Note: the PDK is modified. The flow below ran on IHP SG13G2 with a modified .lib file, in which the cells' delays, pin capacitances and power were randomly rescaled. The results are therefore not those of the original IHP SG13G2. The other PDK files (.lef, .gds, wire RC) are unchanged.

File: src/rtl/jbi_min_rq_issue_ctl.sv
// Issue side of the Request Header Queue: pops header entries and forwards them to SCTAG.
// Reads go out as one header beat; writes go out as a header beat followed by WDQ data beats.
module jbi_min_rq_issue_ctl #(
  parameter int CRD_MAX  = 2,
  parameter int WR_BEATS = 4,
  parameter int HDR_W    = 64
) (
  input  logic             clk,
  input  logic             rst,
  input  logic             rhq_drdy,
  input  logic             rhq_rdata_rw,
  input  logic [HDR_W-1:0] rhq_rdata_hdr,
  output logic             issue_rhq_pop,
  output logic             wdq_rd_en,
  input  logic [63:0]      wdq_rdata,
  output logic             sctag_req_vld,
  output logic [63:0]      sctag_req_data,
  output logic             sctag_req_last,
  input  logic             sctag_credit_ret,
  input  logic             csr_issue_stall,
  output logic             issue_busy,
  output logic [2:0]       issue_crd_cnt,
  output logic             issue_crd_err
);

  typedef enum logic [1:0] {IDLE, HDR, DATA} state_t;

  localparam logic [2:0] CRD_MAX_C = 3'(CRD_MAX);
  localparam logic [2:0] BEAT_LAST = 3'(WR_BEATS - 1);

  state_t           state;
  state_t           state_nxt;
  logic [2:0]       beat_cnt;
  logic [HDR_W-1:0] hdr_q;
  logic             rw_q;
  logic [2:0]       crd_cnt;
  logic             crd_err;
  logic [63:0]      data_hold;
  logic             issue_go;

  assign issue_go = (state == IDLE) & rhq_drdy & (crd_cnt != 3'd0) & ~csr_issue_stall & ~rst;

  always_ff @(posedge clk) begin
    if (rst) state <= IDLE;
    else     state <= state_nxt;
  end

  always_comb begin
    state_nxt = state;
    case (state)
      IDLE:    if (issue_go) state_nxt = HDR;
      HDR:     state_nxt = rw_q ? IDLE : DATA;
      DATA:    if (beat_cnt == BEAT_LAST) state_nxt = IDLE;
      default: state_nxt = IDLE;
    endcase
  end

  // Outputs are forced quiet while rst is high so nothing leaks out of an abandoned transaction.
  always_comb begin
    issue_rhq_pop  = 1'b0;
    wdq_rd_en      = 1'b0;
    sctag_req_vld  = 1'b0;
    sctag_req_last = 1'b0;
    sctag_req_data = data_hold;
    case (state)
      IDLE: issue_rhq_pop = issue_go;
      HDR: begin
        sctag_req_vld  = ~rst;
        sctag_req_data = 64'(hdr_q);
        sctag_req_last = rw_q & ~rst;
        wdq_rd_en      = ~rw_q & ~rst;
      end
      DATA: begin
        sctag_req_vld  = ~rst;
        sctag_req_data = wdq_rdata;
        sctag_req_last = (beat_cnt == BEAT_LAST) & ~rst;
        wdq_rd_en      = (beat_cnt < BEAT_LAST) & ~rst;
      end
      default: ;
    endcase
  end

  always_ff @(posedge clk) begin
    if (rst) begin
      beat_cnt  <= 3'd0;
      hdr_q     <= '0;
      rw_q      <= 1'b0;
      data_hold <= 64'd0;
    end else begin
      if (issue_go) begin
        hdr_q <= rhq_rdata_hdr;
        rw_q  <= rhq_rdata_rw;
      end
      if (state == HDR)
        beat_cnt <= 3'd0;
      else if (state == DATA && beat_cnt != BEAT_LAST)
        beat_cnt <= beat_cnt + 3'd1;
      if (sctag_req_vld)
        data_hold <= sctag_req_data;
    end
  end

  // A pop and a return in the same cycle cancel; a return at full count is an overflow.
  always_ff @(posedge clk) begin
    if (rst) begin
      crd_cnt <= CRD_MAX_C;
      crd_err <= 1'b0;
    end else if (issue_rhq_pop && !sctag_credit_ret) begin
      crd_cnt <= crd_cnt - 3'd1;
    end else if (sctag_credit_ret && !issue_rhq_pop) begin
      if (crd_cnt == CRD_MAX_C) crd_err <= 1'b1;
      else                      crd_cnt <= crd_cnt + 3'd1;
    end
  end

  assign issue_busy    = (state != IDLE);
  assign issue_crd_cnt = crd_cnt;
  assign issue_crd_err = crd_err;

endmodule

File: config.mk
export PLATFORM = ihp-sg13g2
export DESIGN_NAME = jbi_min_rq_issue_ctl
export DESIGN_NICKNAME = d
export VERILOG_FILES = /design/src/rtl/jbi_min_rq_issue_ctl.sv
export SDC_FILE = /design/constraint.sdc
export NUM_CORES = 1
export LEC_CHECK = 0
export BUFFER_PORTS_ARGS = -buffer_cell sg13g2_buf_2
export CELL_PAD_IN_SITES_DETAIL_PLACEMENT = 1
export CELL_PAD_IN_SITES_GLOBAL_PLACEMENT = 1
export CORE_MARGIN = 24
export CORE_UTILIZATION = 38
export DETAILED_ROUTE_END_ITERATION = 10
export GPL_ROUTABILITY_DRIVEN = 1
export LIB_FILES = /design/modified/sg13g2_stdcell_typ_1p20V_25C.lib
export PLACE_DENSITY = 0.74
export SYNTH_ARGS = -nofsm -noshare
export SYNTH_HDL_FRONTEND = slang
export SYNTH_SLANG_ARGS = --single-unit
File: constraint.sdc
create_clock -name clk -period 0.97 [get_ports clk]
set_clock_uncertainty 0.15 [all_clocks]
set_input_delay 0.1455 -clock clk [delete_from_list [all_inputs] [get_ports clk]]
set_output_delay 0.1455 -clock clk [all_outputs]
set_load 0.02 [all_outputs]
File: ihp-sg13g2_excerpts/config.mk
# From ihp-sg13g2/config.mk (excerpt)
# The design's config.mk overrides what is set with ?=.
export DONT_USE_CELLS += \
sg13g2_lgcp_1 \
sg13g2_sighold \
sg13g2_slgcp_1 \
sg13g2_dfrbp_2
export IO_PLACER_V ?= Metal2
export IO_PLACER_H ?= Metal3
export MIN_ROUTING_LAYER    ?= Metal2
export MAX_ROUTING_LAYER    ?= Metal5
File: ihp-sg13g2_excerpts/tech.lef
# From ihp-sg13g2/lef/sg13g2_tech.lef (excerpt)
LAYER Metal1
  TYPE ROUTING ;
  DIRECTION HORIZONTAL ;
  PITCH 0.42 ;
  WIDTH 0.16 ;
END Metal1
LAYER Metal2
  TYPE ROUTING ;
  DIRECTION VERTICAL ;
  PITCH 0.48 ;
  WIDTH 0.20 ;
END Metal2
LAYER Metal3
  TYPE ROUTING ;
  DIRECTION HORIZONTAL ;
  PITCH 0.42 ;
  WIDTH 0.20 ;
END Metal3
LAYER Metal4
  TYPE ROUTING ;
  DIRECTION VERTICAL ;
  PITCH 0.48 ;
  WIDTH 0.20 ;
END Metal4
LAYER Metal5
  TYPE ROUTING ;
  DIRECTION HORIZONTAL ;
  PITCH 0.42 ;
  WIDTH 0.20 ;
END Metal5
# From ihp-sg13g2/lef/sg13g2_stdcell.lef (excerpt)
SITE CoreSite
  CLASS CORE ;
  SIZE 0.48 BY 3.78 ;
END CoreSite
File: ihp-sg13g2_excerpts/setRC.tcl
# From ihp-sg13g2/setRC.tcl (excerpt)
# Resistance in kohm and capacitance in pF, per um of wire. Final timing uses extracted values instead.
set_layer_rc -layer Metal2 -resistance 2.53519E-03 -capacitance 1.69121E-04
set_layer_rc -layer Metal3 -resistance 1.54329E-03 -capacitance 1.82832E-04
set_layer_rc -layer Metal4 -resistance 6.31424E-04 -capacitance 1.66454E-04
set_layer_rc -layer Metal5 -resistance 6.84051E-04 -capacitance 8.57431E-05
set_wire_rc -signal -resistance 2.07259E-03 -capacitance 1.73072E-04
set_wire_rc -clock -resistance 2.48603E-03 -capacitance 1.44812E-04
File: ihp-sg13g2_excerpts/modified/cells.lib
/* modified .lib: these are not the original PDK's values */
/* Excerpt of the modified library that the flow read. Cells: for some kinds of gate, the type with
   the most total area after synthesis of the first run. It also covers part of the worst setup path
   after layout of the first run. Delay tables are given for some arcs of that path, cut to the rows
   and columns near its slews and loads. Of an arc's conditions, only those that set its delay on
   the path are kept. Further tables are examples, with their first few index points only.
   Everything else is left out. */
/* /design/modified/sg13g2_stdcell_typ_1p20V_25C.lib (modified) */
library (sg13g2_stdcell_typ_1p20V_25C) {
  delay_model : table_lookup;
  capacitive_load_unit (1,pf);
  leakage_power_unit : "1pW";
  time_unit : "1ns";
  voltage_unit : "1V";
  nom_voltage : 1.2;
  power_lut_template (POWER_7x7ds1) {
    variable_1 : input_transition_time;
    variable_2 : total_output_net_capacitance;
  }
  lu_table_template (TIMING_DELAY_7x7ds1) {
    variable_1 : input_net_transition;
    variable_2 : total_output_net_capacitance;
  }
  power_lut_template (passive_POWER_7x1ds1) {
    variable_1 : input_transition_time;
  }
  cell (sg13g2_a21oi_1) {
    area : 9.072;
    cell_leakage_power : 169.426;
    pin (Y) {
      direction : "output";
      function : "!((A1*A2)+B1)";
      timing () {
        related_pin : "B1";
        timing_sense : negative_unate;
        timing_type : combinational;
        when : "(A1 * !A2)";
        cell_fall (TIMING_DELAY_7x7ds1) {
          index_1 ("0.0186, 0.0966");
          index_2 ("0.001, 0.0234");
          values ( \
            "0.0149149, 0.0498166", \
            "0.0295125, 0.0807504" \
          );
        }
      }
      internal_power () {
        related_pin : "B1";
        rise_power (POWER_7x7ds1) {
          index_1 ("0.0186, 0.0966");
          index_2 ("0.001, 0.0234");
          values ( \
            "0.00394656, 0.00473398", \
            "0.00384195, 0.00429602" \
          );
        }
      }
    }
    pin (A1) {
      direction : "input";
      capacitance : 0.00259197;
    }
    pin (A2) {
      direction : "input";
      capacitance : 0.00262256;
    }
    pin (B1) {
      direction : "input";
      capacitance : 0.00247533;
    }
  }
  cell (sg13g2_and2_1) {
    area : 9.072;
    cell_leakage_power : 195.406;
    pin (X) {
      direction : "output";
      function : "(A*B)";
      timing () {
        related_pin : "A";
        timing_sense : positive_unate;
        timing_type : combinational;
        cell_rise (TIMING_DELAY_7x7ds1) {
          index_1 ("0.0186, 0.0966");
          index_2 ("0.001, 0.0234, 0.039");
          values ( \
            "0.0543639, 0.110767, 0.146604", \
            "0.0807595, 0.137961, 0.173735" \
          );
        }
      }
    }
    pin (A) {
      direction : "input";
      capacitance : 0.0021866;
    }
    pin (B) {
      direction : "input";
      capacitance : 0.00218106;
    }
  }
  cell (sg13g2_buf_16) {
    area : 45.36;
    pin (X) {
      direction : "output";
      function : "A";
      timing () {
        related_pin : "A";
        timing_sense : positive_unate;
        timing_type : combinational;
        cell_rise (TIMING_DELAY_7x7ds1) {
          index_1 ("0.0186, 0.0966");
          index_2 ("0.001, 0.3744, 0.624");
          values ( \
            "0.0526114, 0.122145, 0.163563", \
            "0.0879934, 0.158649, 0.199979" \
          );
        }
      }
    }
    pin (A) {
      direction : "input";
      capacitance : 0.0163679;
    }
  }
  cell (sg13g2_buf_2) {
    area : 9.072;
    cell_leakage_power : 306.811;
    pin (X) {
      direction : "output";
      function : "A";
      timing () {
        related_pin : "A";
        timing_sense : positive_unate;
        timing_type : combinational;
        cell_fall (TIMING_DELAY_7x7ds1) {
          index_1 ("0.0186, 0.0966");
          index_2 ("0.001, 0.0468");
          values ( \
            "0.0573848, 0.115214", \
            "0.091489, 0.15054" \
          );
        }
      }
    }
    pin (A) {
      direction : "input";
      capacitance : 0.00251449;
    }
  }
  cell (sg13g2_dfrbpq_1) {
    area : 48.9888;
    cell_leakage_power : 954.665;
    pin (Q) {
      direction : "output";
      function : "IQ";
    }
    pin (CLK) {
      direction : "input";
      capacitance : 0.00254811;
      internal_power () {
        rise_power (passive_POWER_7x1ds1) {
          index_1 ("0.0186, 0.0966");
          values ( \
            "0.0210994, 0.0203616" \
          );
        }
      }
    }
    pin (D) {
      direction : "input";
      capacitance : 0.00130605;
    }
    pin (RESET_B) {
      direction : "input";
      capacitance : 0.00467973;
    }
    ff (IQ,IQN) {
      clear : "RESET_B'";
      clocked_on : "CLK";
      next_state : "D";
    }
  }
  cell (sg13g2_dfrbpq_2) {
    area : 50.8032;
    pin (Q) {
      direction : "output";
      function : "IQ";
      timing () {
        related_pin : "CLK";
        timing_sense : non_unate;
        timing_type : rising_edge;
        cell_rise (TIMING_DELAY_7x7ds1) {
          index_1 ("0.0186, 0.0966");
          index_2 ("0.001, 0.0468, 0.078");
          values ( \
            "0.175853, 0.251207, 0.296944", \
            "0.215279, 0.290624, 0.336327" \
          );
        }
      }
    }
    pin (CLK) {
      direction : "input";
      capacitance : 0.00255674;
    }
    pin (D) {
      direction : "input";
      capacitance : 0.00130942;
    }
    pin (RESET_B) {
      direction : "input";
      capacitance : 0.00472026;
    }
    ff (IQ,IQN) {
      clear : "RESET_B'";
      clocked_on : "CLK";
      next_state : "D";
    }
  }
  cell (sg13g2_inv_1) {
    area : 5.4432;
    cell_leakage_power : 114.036;
    pin (Y) {
      direction : "output";
      function : "!(A)";
      timing () {
        related_pin : "A";
        timing_sense : negative_unate;
        timing_type : combinational;
        cell_rise (TIMING_DELAY_7x7ds1) {
          index_1 ("0.0186, 0.0966");
          index_2 ("0.001, 0.0234");
          values ( \
            "0.0160405, 0.0662196", \
            "0.0310701, 0.0993556" \
          );
        }
      }
    }
    pin (A) {
      direction : "input";
      capacitance : 0.00249468;
    }
  }
  cell (sg13g2_mux2_1) {
    area : 18.144;
    cell_leakage_power : 396.606;
    pin (X) {
      direction : "output";
      function : "(!S*A0)+(S*A1)";
      timing () {
        related_pin : "S";
        timing_sense : negative_unate;
        timing_type : combinational;
        when : "(A0 * !A1)";
        cell_fall (TIMING_DELAY_7x7ds1) {
          index_1 ("0.0186, 0.0966, 0.174");
          index_2 ("0.001, 0.0234, 0.039");
          values ( \
            "0.108113, 0.159654, 0.187833", \
            "0.134154, 0.185638, 0.213912", \
            "0.150747, 0.202139, 0.23053" \
          );
        }
      }
      internal_power () {
        related_pin : "S";
        rise_power (POWER_7x7ds1) {
          index_1 ("0.0186, 0.0966, 0.174");
          index_2 ("0.001, 0.0234");
          values ( \
            "0.0175182, 0.0182527", \
            "0.0173419, 0.0180392", \
            "0.0172817, 0.0178423" \
          );
        }
      }
    }
    pin (A0) {
      direction : "input";
      capacitance : 0.00272494;
    }
    pin (A1) {
      direction : "input";
      capacitance : 0.00282692;
    }
    pin (S) {
      direction : "input";
      capacitance : 0.0049493;
    }
  }
  cell (sg13g2_nand2_1) {
    area : 7.2576;
    cell_leakage_power : 103.182;
    pin (Y) {
      direction : "output";
      function : "!(A*B)";
      timing () {
        related_pin : "A";
        timing_sense : negative_unate;
        timing_type : combinational;
        cell_rise (TIMING_DELAY_7x7ds1) {
          index_1 ("0.0186, 0.0966");
          index_2 ("0.001, 0.0234");
          values ( \
            "0.0154482, 0.059065", \
            "0.0297198, 0.0880688" \
          );
        }
      }
    }
    pin (A) {
      direction : "input";
      capacitance : 0.00225103;
    }
    pin (B) {
      direction : "input";
      capacitance : 0.00232293;
    }
  }
  cell (sg13g2_nor2_1) {
    area : 7.2576;
    cell_leakage_power : 116.093;
    pin (Y) {
      direction : "output";
      function : "!(A+B)";
      timing () {
        related_pin : "B";
        timing_sense : negative_unate;
        timing_type : combinational;
        cell_rise (TIMING_DELAY_7x7ds1) {
          index_1 ("0.0186, 0.0966, 0.174");
          index_2 ("0.001, 0.0234");
          values ( \
            "0.0326082, 0.154453", \
            "0.0536528, 0.186933", \
            "0.0650203, 0.217533" \
          );
        }
      }
    }
    pin (A) {
      direction : "input";
      capacitance : 0.00276702;
    }
    pin (B) {
      direction : "input";
      capacitance : 0.00265634;
    }
  }
  cell (sg13g2_o21ai_1) {
    area : 9.072;
    cell_leakage_power : 154.501;
    pin (Y) {
      direction : "output";
      function : "!((A1+A2)*B1)";
      timing () {
        related_pin : "A1";
        timing_sense : negative_unate;
        timing_type : combinational;
        cell_rise (TIMING_DELAY_7x7ds1) {
          index_1 ("0.0186, 0.0966");
          index_2 ("0.001, 0.0234, 0.039");
          values ( \
            "0.0688467, 0.230336, 0.340914", \
            "0.0982087, 0.263713, 0.374582" \
          );
        }
      }
    }
    pin (A1) {
      direction : "input";
      capacitance : 0.00310183;
    }
    pin (A2) {
      direction : "input";
      capacitance : 0.00307335;
    }
    pin (B1) {
      direction : "input";
      capacitance : 0.00295286;
    }
  }
  cell (sg13g2_or3_1) {
    area : 12.7008;
    cell_leakage_power : 145.088;
    pin (X) {
      direction : "output";
      function : "(A+B+C)";
      timing () {
        related_pin : "A";
        timing_sense : positive_unate;
        timing_type : combinational;
        cell_rise (TIMING_DELAY_7x7ds1) {
          index_1 ("0.0186, 0.0966");
          index_2 ("0.001, 0.0234");
          values ( \
            "0.0477717, 0.0978258", \
            "0.0780271, 0.128373" \
          );
        }
      }
    }
    pin (A) {
      direction : "input";
      capacitance : 0.00306119;
    }
    pin (B) {
      direction : "input";
      capacitance : 0.0029826;
    }
    pin (C) {
      direction : "input";
      capacitance : 0.00283563;
    }
  }
  cell (sg13g2_tiehi) {
    area : 7.2576;
    cell_leakage_power : 85.9378;
    pin (L_HI) {
      direction : "output";
      function : "1";
    }
  }
  cell (sg13g2_xor2_1) {
    area : 14.5152;
    cell_leakage_power : 301.252;
    pin (X) {
      direction : "output";
      function : "(A^B)";
      timing () {
        related_pin : "A";
        timing_sense : non_unate;
        timing_type : combinational;
        cell_rise (TIMING_DELAY_7x7ds1) {
          index_1 ("0.0186, 0.0966, 0.174");
          index_2 ("0.001, 0.0234, 0.039");
          values ( \
            "0.0399338, 0.129654, 0.191102", \
            "0.0593909, 0.152162, 0.21381", \
            "0.071298, 0.171108, 0.233273" \
          );
        }
      }
    }
    pin (A) {
      direction : "input";
      capacitance : 0.00586018;
    }
    pin (B) {
      direction : "input";
      capacitance : 0.00523832;
    }
  }
}
(results with the modified .lib)
; Cells and area after synthesis of the first run, for the excerpt's cell types
[synth_cell_usage]
columns = lib_cell, count, total_area_um2
row1 = dfrbpq_1, 138, 6760.5
row2 = a21oi_1, 134, 1215.6
row3 = mux2_1, 65, 1179.4
row4 = nand2_1, 134, 972.5
row5 = o21ai_1, 67, 607.8
row6 = and2_1, 64, 580.6
row7 = nor2_1, 72, 522.5
row8 = buf_2, 24, 217.7
row9 = buf_16, 1, 45.4
row10 = inv_1, 8, 43.5
row11 = xor2_1, 1, 14.5
row12 = or3_1, 1, 12.7
row13 = tiehi, 1, 7.3
row14 = other types (16), 145, 1471.4
row15 = total, 855, 13651.5

; Slew, load and delay along the final worst setup path of the first run
; Extracted parasitics: loads include the wires, and delays are computed at the effective capacitance, not at the whole load.
[layout_launch]
path_kind = reg2out
launch_clock_arrival_ns = 0.3395
[layout_arcs]
columns = lib_cell, pins, edge_in_out, wire_delay_in_ns, in_slew_ns, fanout, load_cap_pF, arc_delay_ns, t_out_ns
row1 = dfrbpq_2, CLK -> Q, rise -> rise, 0.0000, 0.0232, 3, 0.0385, 0.2394, 0.5789
row2 = buf_16, A -> X, rise -> rise, 0.0007, 0.0926, 8, 0.1188, 0.1072, 0.6867
row3 = buf_8, A -> X, rise -> rise, 0.0031, 0.0421, 8, 0.0618, 0.0853, 0.7751
row4 = buf_8, A -> X, rise -> rise, 0.0003, 0.0405, 5, 0.0301, 0.0732, 0.8486
row5 = mux2_1, S -> X, rise -> fall, 0.0003, 0.0269, 1, 0.0044, 0.1186, 0.9675
row6 = nor2_1, B -> Y, fall -> rise, 0.0000, 0.0304, 1, 0.0054, 0.0601, 1.0276
row7 = a21oi_1, B1 -> Y, rise -> fall, 0.0000, 0.0575, 2, 0.0137, 0.0465, 1.0742
row8 = buf_2, A -> X, fall -> fall, 0.0001, 0.0672, 1, 0.0242, 0.1080, 1.1824
[layout_capture]
arrival_time_ns = 1.1828
required_time_ns = 0.6745
path_slack_ns = -0.5083

(results with the modified .lib)
==> metrics.csv, run 1 <==
metric,value,unit
run status,"complete, but fails checks",
failing checks,"hold timing, fanout limit, setup timing",
Sw Pwr,3.64,mW
Clock Power Share,33.8,%
switching share of power,12.0,%
Critical Path Start Type,flop,
layout cell share with drive strength beyond 1,35.7,%
hold path startpoint,wdq_rdata[63],
Post-CTS Hold Buffers,69,
antenna-violating nets left,0,
register area share after synthesis,49.5,%
GRT Util Overall,8.98,%
WP data arrival,1.18,ns
Reg-to-Reg Start,state[0],
die area,0.0564,mm^2
DP Area,0.0180,mm^2
Well Taps,0,
final period utilization,152,%
Pre-antenna DRT Iters,4,
sequential power share,51.4,%
CTS tree,built,
"top cells by area, synth","dfrbpq_1 50%, a21oi_1 8.9%, mux2_1 8.6%, nand2_1 7.1%, nand2b_1 4.5%",
worst slew pin tran,0.182,ns
first-pass GRT wire length,57.6,mm
Power Internal,26.7,mW
max-fanout violation count,1,
worst min path class,input port to flop,
vias in the first global route,8129,
synthesized area per cell,16.0,um^2
final hold slack,-0.0755,ns
RSZ-0062 raised after global routing,true,
Layout area overhead,69.7,%
clk slew on worst S/H paths,0.02,ns
"Slew Viols, Final",0,
Layout Nets,1581,
DRT iter0 DRCs,417,
"Clk Latency, worst-skew pair",0.34,ns
Vias,7782,
H-tree levels,5,
reg2reg end,hdr_q[39],
DR vias/cell,5.35,
fin crit period,1.48,ns
Final Wtd Congestion,0.547,
Sink Count,138,
r2r setup slk,-0.33,ns
WP data required,0.67,ns
Pwr Density,1310,mW/mm^2
r2r worst-path depth,11,
P_leak,1310,nW
largest net degree at the start of global routing,17,
Rows,49,
die width,238,um
# Max-Cap Violations,0,
I/O Buffers,206,
Rel. slew slack,92.7,%
most frequent cells in the layout,"187 x buf_2, 149 x buf_8, 138 x tiehi, 133 x dfrbpq_1, 113 x nand2_1",
grt total ovfl,0,
CTS root buffer,buf_8,
CP max FO,8,
CTS buffer count,49,
Comb power frac,14.8,%
"most common cell after layout, fill and taps aside",buf_2,
worst vdd ir,40.1,mV
CTS max path bufs,3,
Post-Route WL,43.5,mm
WHS Endpoint,data_hold[63],
fin util,66.1,%
CP endpoint kind,primary output,
largest area contributor in the netlist,dfrbpq_1,
Tot Pwr,30.3,mW
Syn Std Cell Area,0.0137,mm^2
CORE AREA,0.0350,mm^2
wl on Metal2,25.7,mm
placed cells,1282,
DRC viols,0,
"Distinct cells, synth",29,
Seq cells post-synth,138,
ant diodes,0,
min setup slack post-route,-0.508,ns
Finished Cell Area,0.0232,mm^2
Max Clk Rate,676,MHz
synth warn,1,
final setup vio count,206,
hpwl dp,28.4,mm
Die Y,238,um
DR WL Metal3,17.1,mm
Metal4 wire length,733,um
hold path depth,4,
Fin. Hold Viols,40,
critical path type,flop to primary output,
Cells after Synth,855,
wire length per cell,29.9,um
Starting Density,39.0,%
# IOs,207,
top cell type's share of synthesized area,49.5,%
initial antenna violation count,0,
Non-Filler Instances,1455,
==> routing by layer <==
metal   vias up  global-route usage, %  share of wire [%]
Metal5        -                      0              0.044
Metal4        6                 0.0938                1.7
Metal3      107                   13.6                 39
Metal2     3651                   23.2                 59
Metal1     4018                      -                  -
==> stage by stage <==
stage | setup TNS [ns] | worst slack [ns]
2_1_floorplan | -1.59 | -0.0313
3_3_place_gp | -15.04 | -0.133
3_5_place_dp | -20.36 | -0.188
4_1_cts | -55.06 | -0.483
5_1_grt | -68.59 | -0.582
6_report | -57.08 | -0.508
==> critical path: stages, from the launching register on <==
cell	delay, ns
dfrbpq_2	0.24
buf_16	0.11
buf_8	0.09
buf_8	0.07
mux2_1	0.12
nor2_1	0.06
a21oi_1	0.05
buf_2	0.11
==> area by class of cell <==
type / count / area, um^2
multi-input combinational: 635 / 6620
sequential: 138 / 6770
inverter: 9 / 56.2
tie: 138 / 1000
fill: 2153 / 11900
timing repair buffer: 476 / 7130
clock buffer: 59 / 1590
==> worst max-delay path by stage <==
stage          startpoint                 end  slack, ns  cells after the start
2_1_floorplan    state[0]       data_hold[34]      -0.03                      6
3_3_place_gp     state[0]  sctag_req_data[22]      -0.13                      6
3_5_place_dp     state[0]  sctag_req_data[21]      -0.19                      6
4_1_cts          state[0]  sctag_req_data[48]      -0.48                      7
5_1_grt          state[0]  sctag_req_data[43]      -0.58                      7
6_report         state[0]  sctag_req_data[44]      -0.51                      7
==> state kept, by name (all words and copies together), names as in the netlist <==
| register | flops |
|---|---|
| state | 2 |
| rw_q | 1 |
| hdr_q | 64 |
| issue_crd_err | 1 |
| data_hold | 64 |
| beat_cnt | 3 |
| issue_crd_cnt | 3 |
==> cell usage after synthesis <==
master    instances
nor2b_1           3
mux2_1           65
a22oi_1           2
buf_4            12
nand4_1           5
inv_4             1
nand2_1         134
or2_1             1
nor4_1            1
tiehi             1
buf_1            28
nand2b_1         68
a221oi_1          2
dfrbpq_1        138
a21oi_1         134
nand3_1           6
buf_2            24
inv_1             8
nand3b_1          1
nor2_2            1
a21o_1            2
xor2_1            1
buf_8             7
buf_16            1
and2_1           64
or3_1             1
nor3_1            5
o21ai_1          67
nor2_1           72
==> power by group through the flow <==
stage / registers, mW / logic (mW) / clock network, mW
2_1_floorplan: 15.7 / 1.74 / 0
3_3_place_gp: 15.7 / 2.83 / 0
3_5_place_dp: 15.7 / 2.87 / 0
4_1_cts: 15.6 / 3.47 / 10.3
5_1_grt: 15.6 / 4.70 / 10.6
6_report: 15.6 / 4.48 / 10.2
==> timing repair <==
item	4_1_cts	5_1_grt
hold endpoints to repair	133	44
setup endpoints to repair	206	211
resized for setup	60	176
setup buffers	20	30
pin swaps	25	71
==> kinds of logic (layout without fill, tap and decap cells) <==
logic type,after synthesis,after routing,share of synthesized area [%]
AND/OR/NAND/NOR,362,362,21.5
AO/OA/AOI/OAI,207,207,13.9
flip-flops,138,138,49.5
buffers and inverters,81,544,6.30
multiplexers,65,65,8.64
other,1,138,0.0532
XOR/XNOR,1,1,0.106
(Power assumes the default switching activity.)
==> run 2, diff against run 1 <==
--- a/config.mk
+++ b/config.mk
@@ -5,13 +5,14 @@
 export SDC_FILE = /design/constraint.sdc
 export NUM_CORES = 1
 export LEC_CHECK = 0
+export ABC_AREA = 1
 export BUFFER_PORTS_ARGS = -buffer_cell sg13g2_buf_2
 export CELL_PAD_IN_SITES_DETAIL_PLACEMENT = 1
 export CELL_PAD_IN_SITES_GLOBAL_PLACEMENT = 1
 export CORE_MARGIN = 24
-export CORE_UTILIZATION = 38
+export CORE_UTILIZATION = 37
 export DETAILED_ROUTE_END_ITERATION = 10
-export GPL_ROUTABILITY_DRIVEN = 1
+export GPL_ROUTABILITY_DRIVEN = 0
 export LIB_FILES = /design/modified/sg13g2_stdcell_typ_1p20V_25C.lib
 export PLACE_DENSITY = 0.74
 export SYNTH_ARGS = -nofsm -noshare
(results with the modified .lib)
==> run 2 against run 1 <==
Against the previous run:
- the flow still finishes with violations (hold timing, fanout limit, setup timing)
- via count fell by 0.31%
- sequential power barely moved
- wire length grew 2.3%
- fmax is 2.4% higher
- worst hold slack better by 0.031 ns
- non-clock buffer count grew 32
- final cell count is 2.3% higher
- register-to-register slack worse by 0.14 ns
- critical path depth up 4
- clock-buffer cell count unchanged
- sequential cell count unchanged
- highest routed layer is now Metal4
==> metrics.csv, run 2 <==
metric,value,unit,change
CP max FO,8,,unchanged
CORE AREA,0.0325,mm^2,-7.2%
synth warn,1,,unchanged
DR WL Metal3,16.0,mm,-6.2%
"count leader, synth",nand2_1,,
Synth top cells by count,"201 x nand2_1, 144 x inv_1, 138 x dfrbpq_1",,
grt total ovfl,0,,unchanged
worst min path class,input port to flop,,
Non-Filler Instances,1488,,+2.3%
largest net degree at the start of global routing,17,,unchanged
antenna-violating nets left,0,,unchanged
CTS tree,built,,
Buf/Inv on CP,8,,+4
H-tree levels,5,,unchanged
run status,"complete, but fails checks",,
CP endpoint kind,primary output,,
layout cell share with drive strength beyond 1,39.7,%,+4.0 points
DRT iter0 DRCs,397,,-4.8%
"most common cell after layout, fill and taps aside",buf_2,,
I/O Buffers,206,,unchanged
Fin. Hold Viols,30,,-25%
vias in the first global route,8333,,+2.5%
Layout area overhead,80.5,%,
Rel. slew slack,90.2,%,-2.6 points
# Max-Cap Violations,0,,unchanged
DR vias/cell,5.21,,-2.5%
worst slew pin tran,0.247,ns,+0.0647 ns
ant diodes,0,,unchanged
CTS buffer count,49,,unchanged
WP data required,0.67,ns,about the same
initial antenna violation count,0,,unchanged
Sink Count,138,,unchanged
Well Taps,0,,unchanged
"Slew Viols, Final",0,,unchanged
Multi-input gate area,0.00473,mm^2,-29%
Cells after Synth,835,,-2.3%
wl on Metal2,26.4,mm,+2.9%
Post-CTS Hold Buffers,67,,-2.9%
worst vdd ir,19.6,mV,-51%
fin util,68.8,%,+2.6 points
die area,0.0533,mm^2,-5.5%
most frequent CP cell,buf_8,,
P_leak,1110,nW,-15%
CTS max path bufs,3,,unchanged
Tot Pwr,30.3,mW,-0.14%
critical path type,flop to primary output,,
"top cells by area, synth","dfrbpq_1 55%, nand2_1 12%, and3_1 6.6%, inv_1 6.3%, a21oi_1 5.3%",,
top cell type's share of synthesized area,54.6,%,+5.1 points
Worst path max stage delay,0.20,ns,-0.04 ns
Pwr Density,1350,mW/mm^2,+3.5%
Post-Route WL,44.5,mm,+2.3%
family with the most delay on the worst path,buffers and inverters,,
max-fanout violation count,1,,unchanged
Pre-antenna DRT Iters,4,,unchanged
cell breakdown of the critical path,inv_2 -> nand2_2 -> inv_4 -> buf_8 -> buf_16 -> buf_16 -> buf_8 -> nand2_1 -> and3_2 -> inv_4 -> buf_8,,
Largest regs,"data_hold (64), hdr_q (64)",,
Register Area,0.00677,mm^2,about the same
Vias,7758,,-0.31%
Rows,47,,-4.1%
placed cells,1302,,+1.6%
CTS root buffer,buf_8,,
Layout Nets,1614,,+2.1%
GRT Util Overall,10.4,%,+1.4 points
WP data arrival,1.15,ns,-0.03 ns
DRC viols,0,,unchanged
min setup slack post-route,-0.474,ns,+0.0341 ns
hpwl dp,26.6,mm,-6.5%
Die Y,231,um,-2.8%
final setup vio count,203,,-1.5%
largest area contributor in the netlist,dfrbpq_1,,
Critical Path Start Type,flop,,
fin crit period,1.44,ns,-0.0341 ns
setup tns final,-46.06,ns,+11.02 ns
"Distinct cells, synth",22,,-24%
final hold slack,-0.0442,ns,+0.0313 ns
clk slew on worst S/H paths,0.02,ns,about the same
Starting Density,38.1,%,-0.85 points
first-pass GRT wire length,63.5,mm,+10%
Metal4 wire length,2.08,mm,+180%
failing checks,"hold timing, fanout limit, setup timing",,
Max Clk Rate,692,MHz,+2.4%
Seq cells post-synth,138,,unchanged
"Clk Latency, worst-skew pair",0.34,ns,about the same
slowest CP cell,dfrbpq_2,,
wire length per cell,29.9,um,about the same
final period utilization,149,%,-3.5 points
# fillers,2043,,-5.1%
# IOs,207,,unchanged
register area share after synthesis,54.6,%,+5.1 points
RSZ-0062 raised after global routing,true,,
most frequent cells in the layout,"188 x buf_2, 138 x tiehi, 136 x buf_8, 134 x dfrbpq_1, 121 x buf_1",,
synthesized area per cell,14.8,um^2,-7.1%
die width,231,um,-2.8%
"Primary FF master, synth",dfrbpq_1,,
Syn Std Cell Area,0.0124,mm^2,-9.3%
## run 2: final timing paths
kind	startpoint	to	slack (ns)	cells past startpoint
max	state[0]	sctag_req_data[29]	-0.47	11
min	wdq_rdata[38]	data_hold[38]	-0.04	5
max reg2reg	state[1]	data_hold[49]	-0.47	16
min reg2reg	hdr_q[56]	hdr_q[56]	0.11	2
## run 2: area by class of cell
cell class,instances,share of cell area (%)
clock buffers,59,7.14
inverters,148,4.32
multi-input cells,497,21.2
flip-flops and latches,138,30.3
tie cells,138,4.48
repair buffers,508,32.6
## run 2: metrics by stage
step | area, um^2 | setup WS, ns
5_1_grt | 22300 | -0.564
3_5_place_dp | 16500 | -0.306
4_1_cts | 21600 | -0.466
6_report | 22300 | -0.474
3_3_place_gp | 16500 | -0.185
2_1_floorplan | 13400 | 0.0157
## run 2: kinds of logic (layout without fill, tap and decap cells)
family | Yosys count | after routing | synth area share, %
flip-flops | 138 | 138 | 54.6
other | 1 | 138 | 0.0586
buffers and inverters | 199 | 715 | 10.9
AND/OR/NAND/NOR | 357 | 357 | 24.2
AO/OA/AOI/OAI | 140 | 140 | 10.3
## run 2: per-layer routing
| layer | GRT usage [%] | part of all wire, % |
|---|---|---|
| Metal3 | 13.8 | 36 |
| Metal4 | 0.776 | 4.7 |
| Metal5 | 0 | 0 |
| Metal2 | 28.9 | 59 |
## run 2: worst min-delay path, stage by stage
cell	delay, ns
buf_2	0.06
nand2_2	0.02
and3_1	0.09
buf_2	0.07
nor2_2	0.02
## run 2: power breakdown
part | internal, mW | switching, mW
registers | 15.6 | 0.116
logic | 2.93 | 1.37
clock network | 8.12 | 2.11
## run 2: what timing repair did
action	4_1_cts	5_1_grt
endpoints found under the hold margin	115	39
pin swaps	8	28
gates resized for setup	239	173
setup buffers	114	66
setup endpoints to repair	203	207
==> run 3, diff against run 2 <==
--- a/config.mk
+++ b/config.mk
@@ -6,15 +6,15 @@
 export NUM_CORES = 1
 export LEC_CHECK = 0
 export ABC_AREA = 1
-export BUFFER_PORTS_ARGS = -buffer_cell sg13g2_buf_2
 export CELL_PAD_IN_SITES_DETAIL_PLACEMENT = 1
 export CELL_PAD_IN_SITES_GLOBAL_PLACEMENT = 1
 export CORE_MARGIN = 24
-export CORE_UTILIZATION = 37
+export CORE_UTILIZATION = 40
 export DETAILED_ROUTE_END_ITERATION = 10
+export DONT_BUFFER_PORTS = 1
 export GPL_ROUTABILITY_DRIVEN = 0
 export LIB_FILES = /design/modified/sg13g2_stdcell_typ_1p20V_25C.lib
-export PLACE_DENSITY = 0.74
+export PLACE_DENSITY = 0.69
 export SYNTH_ARGS = -nofsm -noshare
 export SYNTH_HDL_FRONTEND = slang
 export SYNTH_SLANG_ARGS = --single-unit
(results with the modified .lib)
==> run 3 against run 2 <==
Against the previous run:
- the run still ends with hold timing, fanout limit, setup timing unresolved
- worst hold slack lost 0.23 ns
- wire length shrank 9.1%
- clock power about the same
- highest routed layer is now Metal5
==> metrics.csv, run 3 (synthesis results as in run 2) <==
metric,value,unit,change
DR vias/cell,5.37,,+3.0%
initial antenna violation count,0,,unchanged
"Slew Viols, Final",0,,unchanged
CTS tree,built,,
grt total ovfl,0,,unchanged
critical path type,flop to primary output,,
Layout Nets,1388,,-14%
# Max-Cap Violations,0,,unchanged
Critical Path Start Type,flop,,
reg2reg end,data_hold[16],,
Pwr Density,1450,mW/mm^2,+6.7%
"Clk Latency, worst-skew pair",0.34,ns,about the same
Max Clk Rate,711,MHz,+2.7%
r2r worst-path depth,14,,-2
Well Taps,0,,unchanged
Comb power frac,12.0,%,-2.2 points
wl on Metal2,23.5,mm,-11%
# IOs,207,,unchanged
Post-Route WL,40.5,mm,-9.1%
worst vdd ir,22.2,mV,+13%
hold path startpoint,rst,,
layout cell share with drive strength beyond 1,34.6,%,-5.1 points
Finished Cell Area,0.0204,mm^2,-8.8%
Fin. Hold Viols,70,,+130%
vias in the first global route,7227,,-13%
most frequent cells in the layout,"138 x tiehi, 135 x nand2_1, 134 x dfrbpq_1, 93 x buf_8, 83 x buf_1",,
Die Y,224,um,-3.0%
Worst Setup SP,state[0],,
Post-CTS Hold Buffers,67,,unchanged
WP data arrival,1.11,ns,-0.04 ns
worst slew pin tran,0.176,ns,-0.0702 ns
sequential power share,53.4,%,+1.4 points
RSZ-0062 raised after global routing,true,,
Rows,45,,-4.3%
die area,0.0502,mm^2,-6.0%
final period utilization,145,%,-3.9 points
DRC viols,0,,unchanged
clk slew on worst S/H paths,0.02,ns,about the same
largest net degree at the start of global routing,72,,+55
Sw Pwr,3.44,mW,-4.5%
first-pass GRT wire length,56.1,mm,-12%
Layout area overhead,64.6,%,
CP endpoint kind,primary output,,
GRT Util Overall,9.85,%,-0.57 points
Pre-antenna DRT Iters,4,,unchanged
"most common cell after layout, fill and taps aside",tiehi,,
CTS buffer count,49,,unchanged
DP Area,0.0143,mm^2,-13%
run status,"complete, but fails checks",,
switching share of power,11.7,%,-0.22 points
Critical Path End,sctag_req_data[16],,
Rel. slew slack,93.0,%,+2.8 points
Sink Count,138,,unchanged
wire length per cell,32.1,um,+7.2%
CTS max path bufs,3,,unchanged
H-tree levels,5,,unchanged
Reg-to-Reg Start,state[0],,
CTS root buffer,buf_8,,
CORE AREA,0.0299,mm^2,-8.0%
DRT iter0 DRCs,306,,-23%
final hold slack,-0.276,ns,-0.232 ns
Vias,6778,,-13%
DR WL Metal3,15.4,mm,-3.7%
WP data required,0.67,ns,about the same
final setup vio count,205,,+0.99%
hpwl dp,23.7,mm,-11%
worst min path class,input port to flop,,
failing checks,"hold timing, fanout limit, setup timing",,
I/O Buffers,0,,-100%
r2r setup slk,-0.39,ns,+0.08 ns
setup tns final,-48.09,ns,-2.02 ns
CP max FO,7,,-1
ant diodes,0,,unchanged
antenna-violating nets left,0,,unchanged
Largest regs,"data_hold (64), hdr_q (64)",,
Clock Power Share,34.6,%,+0.8 points
P_leak,1040,nW,-6.4%
fin crit period,1.41,ns,-0.0380 ns
die width,224,um,-3.0%
min setup slack post-route,-0.436,ns,+0.0380 ns
Metal4 wire length,1.51,mm,-27%
Power Internal,26.0,mW,-2.4%
Starting Density,41.4,%,+3.3 points
max-fanout violation count,1,,unchanged
==> run 3: area by class of cell <==
type / count / area, um^2
Fill cell: 1812 / 9490
Sequential cell: 138 / 6770
Timing Repair Buffer: 282 / 5100
Multi-Input combinational cell: 497 / 4750
Clock buffer: 59 / 1590
Inverter: 148 / 1180
Tie cell: 138 / 1000
==> run 3: power groups by stage <==
stage	Combinational (mW)	Clock, mW	Sequential [mW]
CTS	2.98	10.2	15.7
global route	3.73	10.6	15.7
finish	3.53	10.2	15.7
floorplan	1.08	0	15.8
global placement	1.67	0	15.8
detailed placement	1.70	0	15.8
==> run 3: critical path: stages, from the launching register on <==
cell      delay [ns]
dfrbpq_2        0.20
inv_2           0.02
nand2_2         0.03
inv_4           0.03
buf_16          0.07
buf_1           0.13
buf_8           0.11
nand2_1         0.04
and3_1          0.09
inv_2           0.05
==> run 3: layer usage <==
metal | part of all wire, % | GRT usage [%]
Metal5 | 0.084 | 0
Metal4 | 3.7 | 0.284
Metal3 | 38 | 13.9
Metal2 | 58 | 26.7
==> run 3: what timing repair did <==
action / in CTS / in global routing
endpoints found under the setup margin: 205 / 209
setup buffers: 155 / 42
pin swaps: 34 / 36
hold endpoints to repair: 137 / 70
gates resized for setup: 313 / 202
==> run 3: how the worst min path moves through the flow <==
stage / endpoint / slack (ns) / cells past startpoint
after global placement: data_hold[34] / 0.09 / 1
after floorplan: issue_crd_err / 0.08 / 2
after CTS: data_hold[34] / -0.26 / 1
after detailed placement: issue_crd_err / 0.09 / 2
final: data_hold[38] / -0.28 / 1
after global routing: data_hold[24] / -0.28 / 1
==> run 3: stage by stage <==
step | std cells | util, % | power, mW | setup WS [ns]
after detailed placement | 1042 | 47.9 | 17.5 | -0.114
after global routing | 1262 | 68.2 | 30.0 | -0.521
final | 1262 | 68.2 | 29.5 | -0.436
after floorplan | 972 | - | 16.9 | 0.0157
after CTS | 1291 | 65.6 | 28.9 | -0.422
after global placement | 1042 | 47.9 | 17.5 | -0.0932
